File: src/rtl/ifetch_unit.sv
// Generic single-clock FIFO with synchronous flush; flush wins over push/pop.
// Latency: a push is visible at rd_dat the cycle after it is written.
// Backpressure: full is exported; a push while full is dropped unless a pop frees space.
module sync_fifo #(
  parameter int W     = 32,
  parameter int DEPTH = 4
) (
  input  logic         clock,
  input  logic         reset_n,
  input  logic         flush,
  input  logic         wr_vld,
  input  logic [W-1:0] wr_dat,
  input  logic         rd_rdy,
  output logic         rd_vld,
  output logic [W-1:0] rd_dat,
  output logic         full
);
  localparam int AW = (DEPTH > 1) ? $clog2(DEPTH) : 1;
  localparam int CW = $clog2(DEPTH + 1);

  logic [W-1:0]  mem [DEPTH];
  logic [AW-1:0] wr_ptr, rd_ptr;
  logic [CW-1:0] count;
  logic          do_wr, do_rd;

  assign rd_vld = (count != '0);
  assign full   = (count == CW'(DEPTH));
  assign rd_dat = mem[rd_ptr];
  assign do_rd  = rd_vld & rd_rdy;
  assign do_wr  = wr_vld & (~full | do_rd);

  // Pointer and occupancy bookkeeping; flush empties the queue outright.
  always_ff @(posedge clock or negedge reset_n) begin
    if (!reset_n) begin
      wr_ptr <= '0;
      rd_ptr <= '0;
      count  <= '0;
    end else if (flush) begin
      wr_ptr <= '0;
      rd_ptr <= '0;
      count  <= '0;
    end else begin
      if (do_wr) wr_ptr <= wr_ptr + AW'(1);
      if (do_rd) rd_ptr <= rd_ptr + AW'(1);
      case ({do_wr, do_rd})
        2'b10:   count <= count + CW'(1);
        2'b01:   count <= count - CW'(1);
        default: count <= count;
      endcase
    end
  end

  // Storage array; contents are don't-care until written, so no reset.
  always_ff @(posedge clock) begin
    if (do_wr && !flush) mem[wr_ptr] <= wr_dat;
  end
endmodule

// Instruction prefetcher: one outstanding imem request, results queued as {pc, instr}.
// Latency: request issues the edge after FETCH is entered; response visible at head one edge after rvalid.
// Backpressure: stops requesting while the queue is full; redirect flushes queue and drops any in-flight reply.
module ifetch_unit #(
  parameter int          DEPTH    = 4,
  parameter logic [31:0] RESET_PC = 32'h0000_0000
) (
  input  logic        clock,
  input  logic        reset_n,
  output logic        imem_req,
  output logic [31:0] imem_addr,
  input  logic        imem_rvalid,
  input  logic [31:0] imem_rdata,
  input  logic        redirect,
  input  logic [31:0] redirect_pc,
  output logic        instr_valid,
  output logic [31:0] instr,
  output logic [31:0] instr_pc,
  input  logic        instr_ready
);
  typedef struct packed {
    logic [31:0] pc;
    logic [31:0] instr;
  } fetch_ent_t;

  typedef enum logic [1:0] {
    FETCH = 2'd0,
    WAIT  = 2'd1,
    DROP  = 2'd2
  } state_t;

  state_t      state, state_nxt;
  logic [31:0] fetch_pc, req_pc, redirect_tgt;
  logic        issue, push, fifo_full;
  fetch_ent_t  push_ent, head_ent;

  // Targets are word aligned; the low two bits of redirect_pc are discarded.
  assign redirect_tgt = redirect_pc & 32'hFFFF_FFFC;
  assign push_ent     = {req_pc, imem_rdata};
  assign instr        = head_ent.instr;
  assign instr_pc     = head_ent.pc;

  // Next-state and request/push decisions; redirect suppresses both.
  always_comb begin
    issue     = 1'b0;
    push      = 1'b0;
    state_nxt = state;
    case (state)
      FETCH: begin
        if (!redirect && !fifo_full) begin
          issue     = 1'b1;
          state_nxt = WAIT;
        end
      end
      WAIT: begin
        if (imem_rvalid) begin
          push      = ~redirect;
          state_nxt = FETCH;
        end else if (redirect) begin
          state_nxt = DROP;
        end
      end
      DROP: begin
        if (imem_rvalid) state_nxt = FETCH;
      end
      default: state_nxt = FETCH;
    endcase
  end

  // State, fetch pointer and registered request outputs.
  always_ff @(posedge clock or negedge reset_n) begin
    if (!reset_n) begin
      state     <= FETCH;
      fetch_pc  <= RESET_PC;
      req_pc    <= '0;
      imem_req  <= 1'b0;
      imem_addr <= '0;
    end else begin
      state    <= state_nxt;
      imem_req <= issue;
      if (issue) begin
        imem_addr <= fetch_pc;
        req_pc    <= fetch_pc;
      end
      if (redirect) fetch_pc <= redirect_tgt;
      else if (issue) fetch_pc <= fetch_pc + 32'd4;
    end
  end

  sync_fifo #(
    .W     ($bits(fetch_ent_t)),
    .DEPTH (DEPTH)
  ) u_fifo (
    .clock   (clock),
    .reset_n (reset_n),
    .flush   (redirect),
    .wr_vld  (push),
    .wr_dat  (push_ent),
    .rd_rdy  (instr_ready),
    .rd_vld  (instr_valid),
    .rd_dat  (head_ent),
    .full    (fifo_full)
  );
endmodule

File: config.mk
export PLATFORM = asap7
export DESIGN_NAME = ifetch_unit
export DESIGN_NICKNAME = d
export VERILOG_FILES = /design/src/rtl/ifetch_unit.sv
export SDC_FILE = /design/constraint.sdc
export NUM_CORES = 1
export LEC_CHECK = 0
export BUFFER_PORTS_ARGS = -buffer_cell BUFx4_ASAP7_75t_R
export CORE_UTILIZATION = 57
export CORNER = WC
export CTS_BUF_LIST = BUFx4_ASAP7_75t_R BUFx8_ASAP7_75t_R
export CTS_CLUSTER_DIAMETER = 50
export CTS_CLUSTER_SIZE = 25
export DETAILED_ROUTE_END_ITERATION = 10
export PLACE_DENSITY = 0.77
export SLEW_MARGIN = 5
export SYNTH_ARGS = -nofsm -noshare
export SYNTH_HDL_FRONTEND = slang
export SYNTH_SLANG_ARGS = --single-unit
File: constraint.sdc
# times in ps, capacitances in fF
create_clock -name clock -period 800 [get_ports clock]
set_clock_uncertainty 10 [all_clocks]
set_input_delay 40 -clock clock [delete_from_list [all_inputs] [get_ports clock]]
set_output_delay 40 -clock clock [all_outputs]
set_load 1 [all_outputs]
==> flow_metrics.tcl, run 1 <==
set metrics [dict create \
    cts_setup_buffers 0 \
    worst-path-max-fanout 88 \
    vias 15700 \
    postLayoutCoreUtil 0.679 \
    track_usage 0.115 \
    critical_path_class "reg -> out" \
    syn_to_final_growth_pct 16.8 \
    rr_startpoint "u_fifo.count[0]" \
    grt_max_degree 89 \
    combPwrFrac 0.349 \
    rrSetupSlack_ps 176 \
    swShare 0.284 \
    drive_above_1_share 0.352 \
    synth_cell_types 33 \
    cp.required_ps 750 \
    netlist_instances 1701 \
    arrival_ps 628 \
    grt_pass1_vias 14600 \
    pwr-share-clk 0.156 \
    fmax_ghz 1.48 \
    cap_violations 0 \
    die-area_um2 461 \
    p_seq_frac 0.494 \
    hold_viol_final 0 \
    reg2reg_to "u_fifo.mem[1][17]" \
    drt_first_pass_iters 4 \
    cts_hold_buf 216 \
    syn_avg_cell_area_um2 0.127 \
    detailed_place_hpwl_um 2740 \
    synth-seq-cells 318 \
    final-setup-viol-count 0 \
    status "finished clean" \
    avgViaCountPerCell 7.08 \
    clk_pin_slew_ps 40 \
    place_congestion 0.559 \
    drt-total-wl_um 4410 \
    finalCritPeriodShare 0.847 \
    wl_per_cell_um 1.99 \
    fin_cells 2220 \
    drv_slew 0 \
    p_int_mw 0.783 \
    cts_made_buffers 16 \
    rows 71 \
    ir_drop_uv 1470 \
    ff2ff_path_depth 7 \
    dp.cells 1974 \
    setup_tns_ps 0 \
    holdPathStages 6 \
    clk_path_buf_depth 3 \
    final_nets 2141 \
    fillers 1957 \
    rsz0062_at_grt "no" \
    placed_area_um2 232 \
    cts_tree "built" \
    setup_slack_ps 122 \
    whs_ps 4.74 \
    yosysSeqAreaShare 0.458 \
    power.density_nw_per_um2 4350 \
    antenna_cells 0 \
    root_buffer "BUFx4" \
    die_h_um 21.5 \
    pin_count 167 \
    design_area_um2 252 \
    h-tree-depth 1 \
    p_leak_nw 2940 \
    synth.cell_area_um2 216 \
    layout_common_cells "AO21x1 (293), DFFHQNx1 (248), BUFx2 (231)" \
    clk_latency_ps 137 \
    overflow 0 \
    min_to "fetch_pc[9]" \
    yosysWarnings 1 \
    layout_commonest_cell "AO21x1" \
    hold_class "in -> reg" \
    cp-end-kind "output pin" \
    min_from "redirect_pc[9]" \
    fin_crit_ps 678 \
    cts_sinks 318 \
    coreArea_um2 372 \
    postRouteAntennaNets 0 \
    p_total_mw 1.10 \
    worst_pin_slew_ps 302 \
    dp_slack_ps 180 \
    port_buffers 160 \
    drt_iter0_markers 367 \
    p_sw_mw 0.312 \
    initial_utilization 0.581 \
    max-slew-margin-rel 0.0548 \
    grt_first_pass_wirelength_um 7110 \
    drc_errors 0 \
    die_w_um 21.5 \
    cp-start-kind "flop" \
]
==> worst max-delay path, cell delays in order, from the launching register on <==
cell and delay, ps:
DFFASRHQNx1 131, BUFx5 123, NOR2x1 62, AO21x1 44, AO21x1 34, BUFx4 42
==> power by group through the flow <==
| stage | Combinational [mW] | Sequential, mW | Clock (mW) |
|---|---|---|---|
| global route | 0.404 | 0.547 | 0.182 |
| detailed placement | 0.365 | 0.557 | 0 |
| global placement | 0.361 | 0.556 | 0 |
| finish | 0.383 | 0.543 | 0.171 |
| floorplan | 0.251 | 0.551 | 0 |
| CTS | 0.385 | 0.543 | 0.173 |
==> routing by layer <==
metal  wire (µm)  global-route usage
M7             0                   0
M4           420              0.0186
M6             0                   0
M5            92              0.0171
M3          2220               0.247
M2          1680               0.273
==> synth_stat cells <==
cell type,n,area share
OR2x2,14,0.0057
NAND2x1,190,0.077
AND3x1,14,0.0057
TIEHIx1,1,0.00020
AO221x1,13,0.0088
NAND3x1,1,0.00074
OR3x1,39,0.016
DFFASRHQNx1,70,0.12
TIELOx1,1,0.00020
AOI21x1,3,0.0016
OA21x2,151,0.071
XOR2x2,1,0.00074
OR5x1,8,0.0043
NOR2x1,147,0.060
OAI22x1,4,0.0027
AO21x1,293,0.12
BUFx6f,1,0.00068
OR4x2,1,0.00054
OR4x1,16,0.0076
DFFHQNx1,248,0.33
AND5x1,1,0.00054
BUFx2,118,0.040
AO22x1,2,0.0012
AO222x2,1,0.00081
OAI21x1,3,0.0016
XNOR2x2,3,0.0022
XNOR2x1,1,0.00081
AND4x1,8,0.0038
AND2x2,66,0.027
BUFx3,7,0.0028
OA211x2,62,0.033
AO32x1,10,0.0054
INVx1,203,0.041
==> worst max-delay path by stage <==
stage | slack (ps) | endpoint | startpoint | depth (start not counted)
final | 122 | instr[3] | u_fifo.rd_ptr[0] | 5
after global routing | 110 | instr[13] | u_fifo.rd_ptr[0] | 5
after CTS | 147 | instr[2] | u_fifo.rd_ptr[0] | 5
after detailed placement | 180 | u_fifo.mem[1][7] | redirect | 7
after global placement | 179 | u_fifo.mem[1][6] | redirect | 7
after floorplan | 305 | fetch_pc[31] | fetch_pc[2] | 6
==> cells by family after synthesis <==
family / count (synthesis) / share of synthesized area
AO/OA/AOI/OAI: 542 / 0.246
XOR/XNOR: 5 / 0.00378
buffers and inverters: 329 / 0.0845
flip-flops: 318 / 0.458
other: 2 / 0.000405
AND/OR/NAND/NOR: 505 / 0.208
==> final cells by class <==
class	count	area, µm²	share of cell area
Sequential cell	318	98.9	0.392
Multi-Input combinational cell	1052	98.8	0.392
Timing Repair Buffer	407	34.9	0.138
Inverter	203	8.92	0.0354
Tap cell	142	4.14	0.0164
Clock buffer	23	3.37	0.0134
Tie cell	74	3.24	0.0128
Clock inverter	1	0.117	0.000462
==> sequential cells by signal, indices dropped and copies added, names as in the netlist <==
signal / cells
imem_req: 1
u_fifo.wr_ptr: 2
u_fifo.mem: 248
imem_addr: 30
fetch_pc: 30
u_fifo.count: 3
u_fifo.rd_ptr: 2
state: 2
Power figures use the tool's default switching activity.
==> run 2, diff against run 1 <==
- clock period: 800 -> 695 ps (I/O delays scaled with it)
==> flow_metrics.tcl, run 2 (synthesis results as in run 1) <==
set metrics [dict create \
    drt-total-wl_um 4420 \
    largest_reg_flops 248 \
    rrSetupSlack_ps 115 \
    rows 71 \
    drc_errors 0 \
    coreArea_um2 372 \
    antenna_cells 0 \
    fillers 1946 \
    postRouteAntennaNets 0 \
    syn_to_final_growth_pct 17.5 \
    setup_tns_ps 0 \
    crit_chain "BUFx2 > NAND2x1 > OA211x2 > AO21x1 > BUFx4" \
    layout_common_cells "AO21x1 (293), DFFHQNx1 (248), BUFx2 (244)" \
    critical_path_class "reg -> out" \
    fmax_ghz 1.52 \
    drt_iter0_markers 381 \
    avgViaCountPerCell 7.01 \
    worst_pin_slew_ps 226 \
    cp-end-kind "output pin" \
    clk_latency_ps 138 \
    drt_first_pass_iters 4 \
    drive_above_1_share 0.357 \
    port_buffers 160 \
    dp_slack_ps 144 \
    cap_violations 0 \
    cp-start-kind "flop" \
    drt-m2-wl_um 1630 \
    dr_wl_m3_um 2250 \
    hold_viol_final 0 \
    initial_utilization 0.581 \
    hold_class "in -> reg" \
    track_usage 0.114 \
    overflow 0 \
    rsz0062_at_grt "no" \
    cpPeakStageDelay_ps 185 \
    die_w_um 21.5 \
    vias 15700 \
    status "finished clean" \
    die-area_um2 461 \
    crit_path_top_delay_cell "DFFASRHQNx1" \
    drv_slew 0 \
    p_leak_nw 2980 \
    top_register "u_fifo.mem" \
    final-setup-viol-count 0 \
    pin_count 167 \
    grt_pass1_vias 14600 \
    layout_commonest_cell "AO21x1" \
    cts_sinks 318 \
    h-tree-depth 1 \
    worst-path-max-fanout 20 \
    die_h_um 21.5 \
    power.density_nw_per_um2 4950 \
    wl_m4_um 424 \
    final_nets 2159 \
    root_buffer "BUFx4" \
    cts_made_buffers 16 \
    arrival_ps 612 \
    grt_first_pass_wirelength_um 7040 \
    cts_tree "built" \
    place_congestion 0.543 \
    max-slew-margin-rel 0.292 \
    cp.required_ps 650 \
    reg_top3 "u_fifo.mem (248), fetch_pc (30), imem_addr (30)" \
    grt_max_degree 64 \
    detailed_place_hpwl_um 2790 \
    wl_per_cell_um 1.97 \
    postLayoutCoreUtil 0.683 \
    clk_pin_slew_ps 39 \
    clk_path_buf_depth 3 \
    setup_slack_ps 38.0 \
    fin_crit_ps 657 \
    ir_drop_uv 1770 \
    finalCritPeriodShare 0.945 \
]
==> run 2: changes by cell type in the layout (fill, tap and decap cells not counted) <==
cell    before  now
BUFx6f       1    7
BUFx4      169  167
BUFx5        5    4
BUFx2      231  244
==> run 2: worst paths after layout <==
| path | start | endpoint | cells after the start |
|---|---|---|---|
| hold / removal | imem_rvalid | state[1] | 6 |
| setup reg to reg | state[1] | u_fifo.mem[3][29] | 7 |
| hold reg to reg | u_fifo.mem[0][4] | u_fifo.mem[0][4] | 2 |
| setup / recovery | u_fifo.rd_ptr[0] | instr[7] | 5 |
| max in group asynchronous | reset_n | fetch_pc[4] | 6 |
| min in group asynchronous | reset_n | u_fifo.count[2] | 5 |
==> run 2: worst max-delay path, delay by kind of cell, from the launching register on <==
| family | cells | cell delay, ps |
|---|---|---|
| buf+inv | 2 | 160 |
| flops | 1 | 185 |
| compound gates | 2 | 96 |
| simple gates | 1 | 25 |
==> run 2: area by class of cell <==
type,instances,area (µm²),area share
Sequential cell,318,98.9,0.390
Multi-Input combinational cell,1052,98.8,0.389
Timing Repair Buffer,425,36.6,0.144
Inverter,203,8.92,0.0352
Tap cell,142,4.14,0.0163
Tie cell,74,3.24,0.0128
Clock buffer,21,3.16,0.0125
Clock inverter,1,0.117,0.000460
==> run 2: what timing repair did <==
| action | 4_1_cts | 5_1_grt |
|---|---|---|
| hold buffers | 232 | 0 |
| hold endpoints to repair | 216 | 0 |
| setup buffers | 0 | 0 |
==> run 2: routing by layer <==
layer  global-route usage  vias to the layer above  part of all wire
M7                      0                        -                 0
M2                  0.266                     8478              0.37
M1                      -                     6267                 -
M5                 0.0175                        0             0.025
M4                 0.0207                      117             0.096
M3                  0.248                      823              0.51
M6                      0                        0                 0
==> run 2: metrics by stage <==
step / instance area [µm²] / total power [mW] / hold WS, ps / cells
2_1_floorplan: 219 / 0.922 / -3.50 / 1773
3_3_place_gp: 233 / 1.06 / 74.6 / 1982
3_5_place_dp: 233 / 1.06 / 73.7 / 1982
4_1_cts: 254 / 1.26 / 0.228 / 2236
5_1_grt: 254 / 1.30 / 1.04 / 2236
6_report: 254 / 1.26 / 6.42 / 2236
==> run 2: power by group <==
group | switching (mW) | total, mW | leakage, nW | internal (mW)
Sequential | 0.0575 | 0.624 | 960 | 0.566
Clock | 0.123 | 0.192 | 59.9 | 0.0687
Combinational | 0.176 | 0.441 | 1960 | 0.263
==> run 3, diff against run 2 <==
- CORE_ASPECT_RATIO: default -> 0.6
==> flow_metrics.tcl, run 3 (synthesis results as in run 1) <==
set metrics [dict create \
    largest_reg_flops 248 \
    combPwrFrac 0.343 \
    p_leak_nw 2890 \
    fillers 1952 \
    holdPathStages 4 \
    crit_family "buffers and inverters" \
    critical_path_depth 5 \
    initial_utilization 0.580 \
    swShare 0.283 \
    top_register "u_fifo.mem" \
    crit_path_top_delay_cell "BUFx2" \
    rows 55 \
    vias 15700 \
    reg_top3 "u_fifo.mem (248), fetch_pc (30), imem_addr (30)" \
    pwr-share-clk 0.165 \
    fin_cells 2138 \
    rsz0062_at_grt "no" \
    clk_latency_ps 121 \
    power.density_nw_per_um2 5110 \
    die_h_um 17.1 \
    track_usage 0.115 \
    p_int_mw 0.906 \
    fmax_ghz 1.58 \
    rrSetupSlack_ps 106 \
    grt_first_pass_wirelength_um 7050 \
    critical_path_buf_inv_count 3 \
    drc_errors 0 \
    cpPeakStageDelay_ps 116 \
    cap_violations 0 \
    p_sw_mw 0.360 \
    port_buffers 160 \
    drv_slew 0 \
    layout_common_cells "AO21x1 (293), DFFHQNx1 (248), INVx1 (201)" \
    drt-m2-wl_um 1770 \
    overflow 0 \
    coreArea_um2 372 \
    cp.required_ps 650 \
    regArea_um2 98.9 \
    min_to "u_fifo.mem[3][22]" \
    cts_tree "built" \
    final-setup-viol-count 0 \
    die-area_um2 463 \
    cts_sinks 318 \
    pin_count 167 \
    grt_max_degree 105 \
    h-tree-depth 1 \
    dp.cells 1943 \
    clk_path_buf_depth 3 \
    finalCritPeriodShare 0.908 \
    status "finished clean" \
    cts_setup_buffers 0 \
    ff2ff_path_depth 7 \
    setup_tns_ps 0 \
    cp-start-kind "flop" \
    multi_input_area_um2 98.8 \
    avgViaCountPerCell 7.34 \
    crit_chain "INVx2 > BUFx2 > OA211x2 > AO21x1 > BUFx4" \
    rr_startpoint "u_fifo.count[2]" \
    root_buffer "BUFx8" \
    drt_first_pass_iters 4 \
    clk_pin_slew_ps 41 \
    arrival_ps 586 \
    postRouteAntennaNets 0 \
    place_congestion 0.549 \
    drt-total-wl_um 4440 \
    antenna_cells 0 \
    min_from "imem_rdata[22]" \
    final_nets 2089 \
    drive_above_1_share 0.336 \
    dr_wl_m3_um 2030 \
    worst_pin_slew_ps 281 \
    hold_viol_final 0 \
    worst-path-max-fanout 39 \
    drt_iter0_markers 349 \
    reg2reg_to "u_fifo.mem[3][0]" \
    fin_crit_ps 631 \
    wl_per_cell_um 2.08 \
    p_seq_frac 0.492 \
    hold_class "in -> reg" \
    layout_commonest_cell "AO21x1" \
    die_w_um 27.1 \
    detailed_place_hpwl_um 2840 \
    critical_path_class "reg -> out" \
    cts_made_buffers 16 \
    cp-end-kind "output pin" \
    syn_to_final_growth_pct 15.0 \
    ir_drop_uv 1630 \
    grt_pass1_vias 14300 \
    wl_m4_um 497 \
    max-slew-margin-rel 0.122 \
]
[run 3: routing by layer]
| metal | up-vias | GRT usage | share of wire |
|---|---|---|---|
| M4 | 156 | 0.0235 | 0.11 |
| M7 | - | 0 | 0 |
| M2 | 8425 | 0.297 | 0.40 |
| M3 | 974 | 0.222 | 0.46 |
| M1 | 6130 | - | - |
| M5 | 0 | 0.0207 | 0.034 |
| M6 | 0 | 0 | 0 |
[run 3: area by class of cell]
type,instances,share of cell area
tie cells,74,0.0130
inverters,203,0.0359
flip-flops and latches,318,0.398
multi-input cells,1052,0.398
clock buffers,25,0.0153
well taps,110,0.0129
repair buffers,355,0.126
clock inverters,1,0.000470
[run 3: how the worst max path moves through the flow]
stage                     slack [ps]          endpoint              from
after global placement           136  u_fifo.mem[3][4]   u_fifo.count[2]
final                             64       instr_pc[9]  u_fifo.rd_ptr[1]
after CTS                         61       instr_pc[9]  u_fifo.rd_ptr[1]
after detailed placement         128  u_fifo.mem[3][4]   u_fifo.count[2]
after global routing              44       instr_pc[9]  u_fifo.rd_ptr[1]
after floorplan                  200      fetch_pc[31]       fetch_pc[2]
[run 3: what timing repair did]
item	CTS	global route
hold endpoints to repair	209	11
setup endpoints to repair	0	0
hold buffers	163	6
[run 3: power by group through the flow]
stage                     clock [mW]  combinational [mW]  sequential, mW
after global placement             0               0.415           0.639
after detailed placement           0               0.418           0.641
after global routing           0.223               0.458           0.630
after floorplan                    0               0.288           0.634
final                          0.209               0.435           0.624
after CTS                      0.212               0.436           0.624
[run 3: per-stage QoR]
step	total power, mW	hold WS [ps]	area (µm²)	setup WS (ps)	util
finish	1.27	4.23	248	64.0	0.667
global route	1.31	0.299	248	44.4	0.667
CTS	1.27	0.144	248	61.4	0.666
detailed placement	1.06	67.0	232	128	0.623
global placement	1.05	68.2	232	136	0.623
floorplan	0.922	-3.50	219	200	-
[run 3: worst min-delay path, delay by kind of cell]
family | cells | cell delay [ps]
compound gates | 1 | 32
buf+inv | 3 | 93
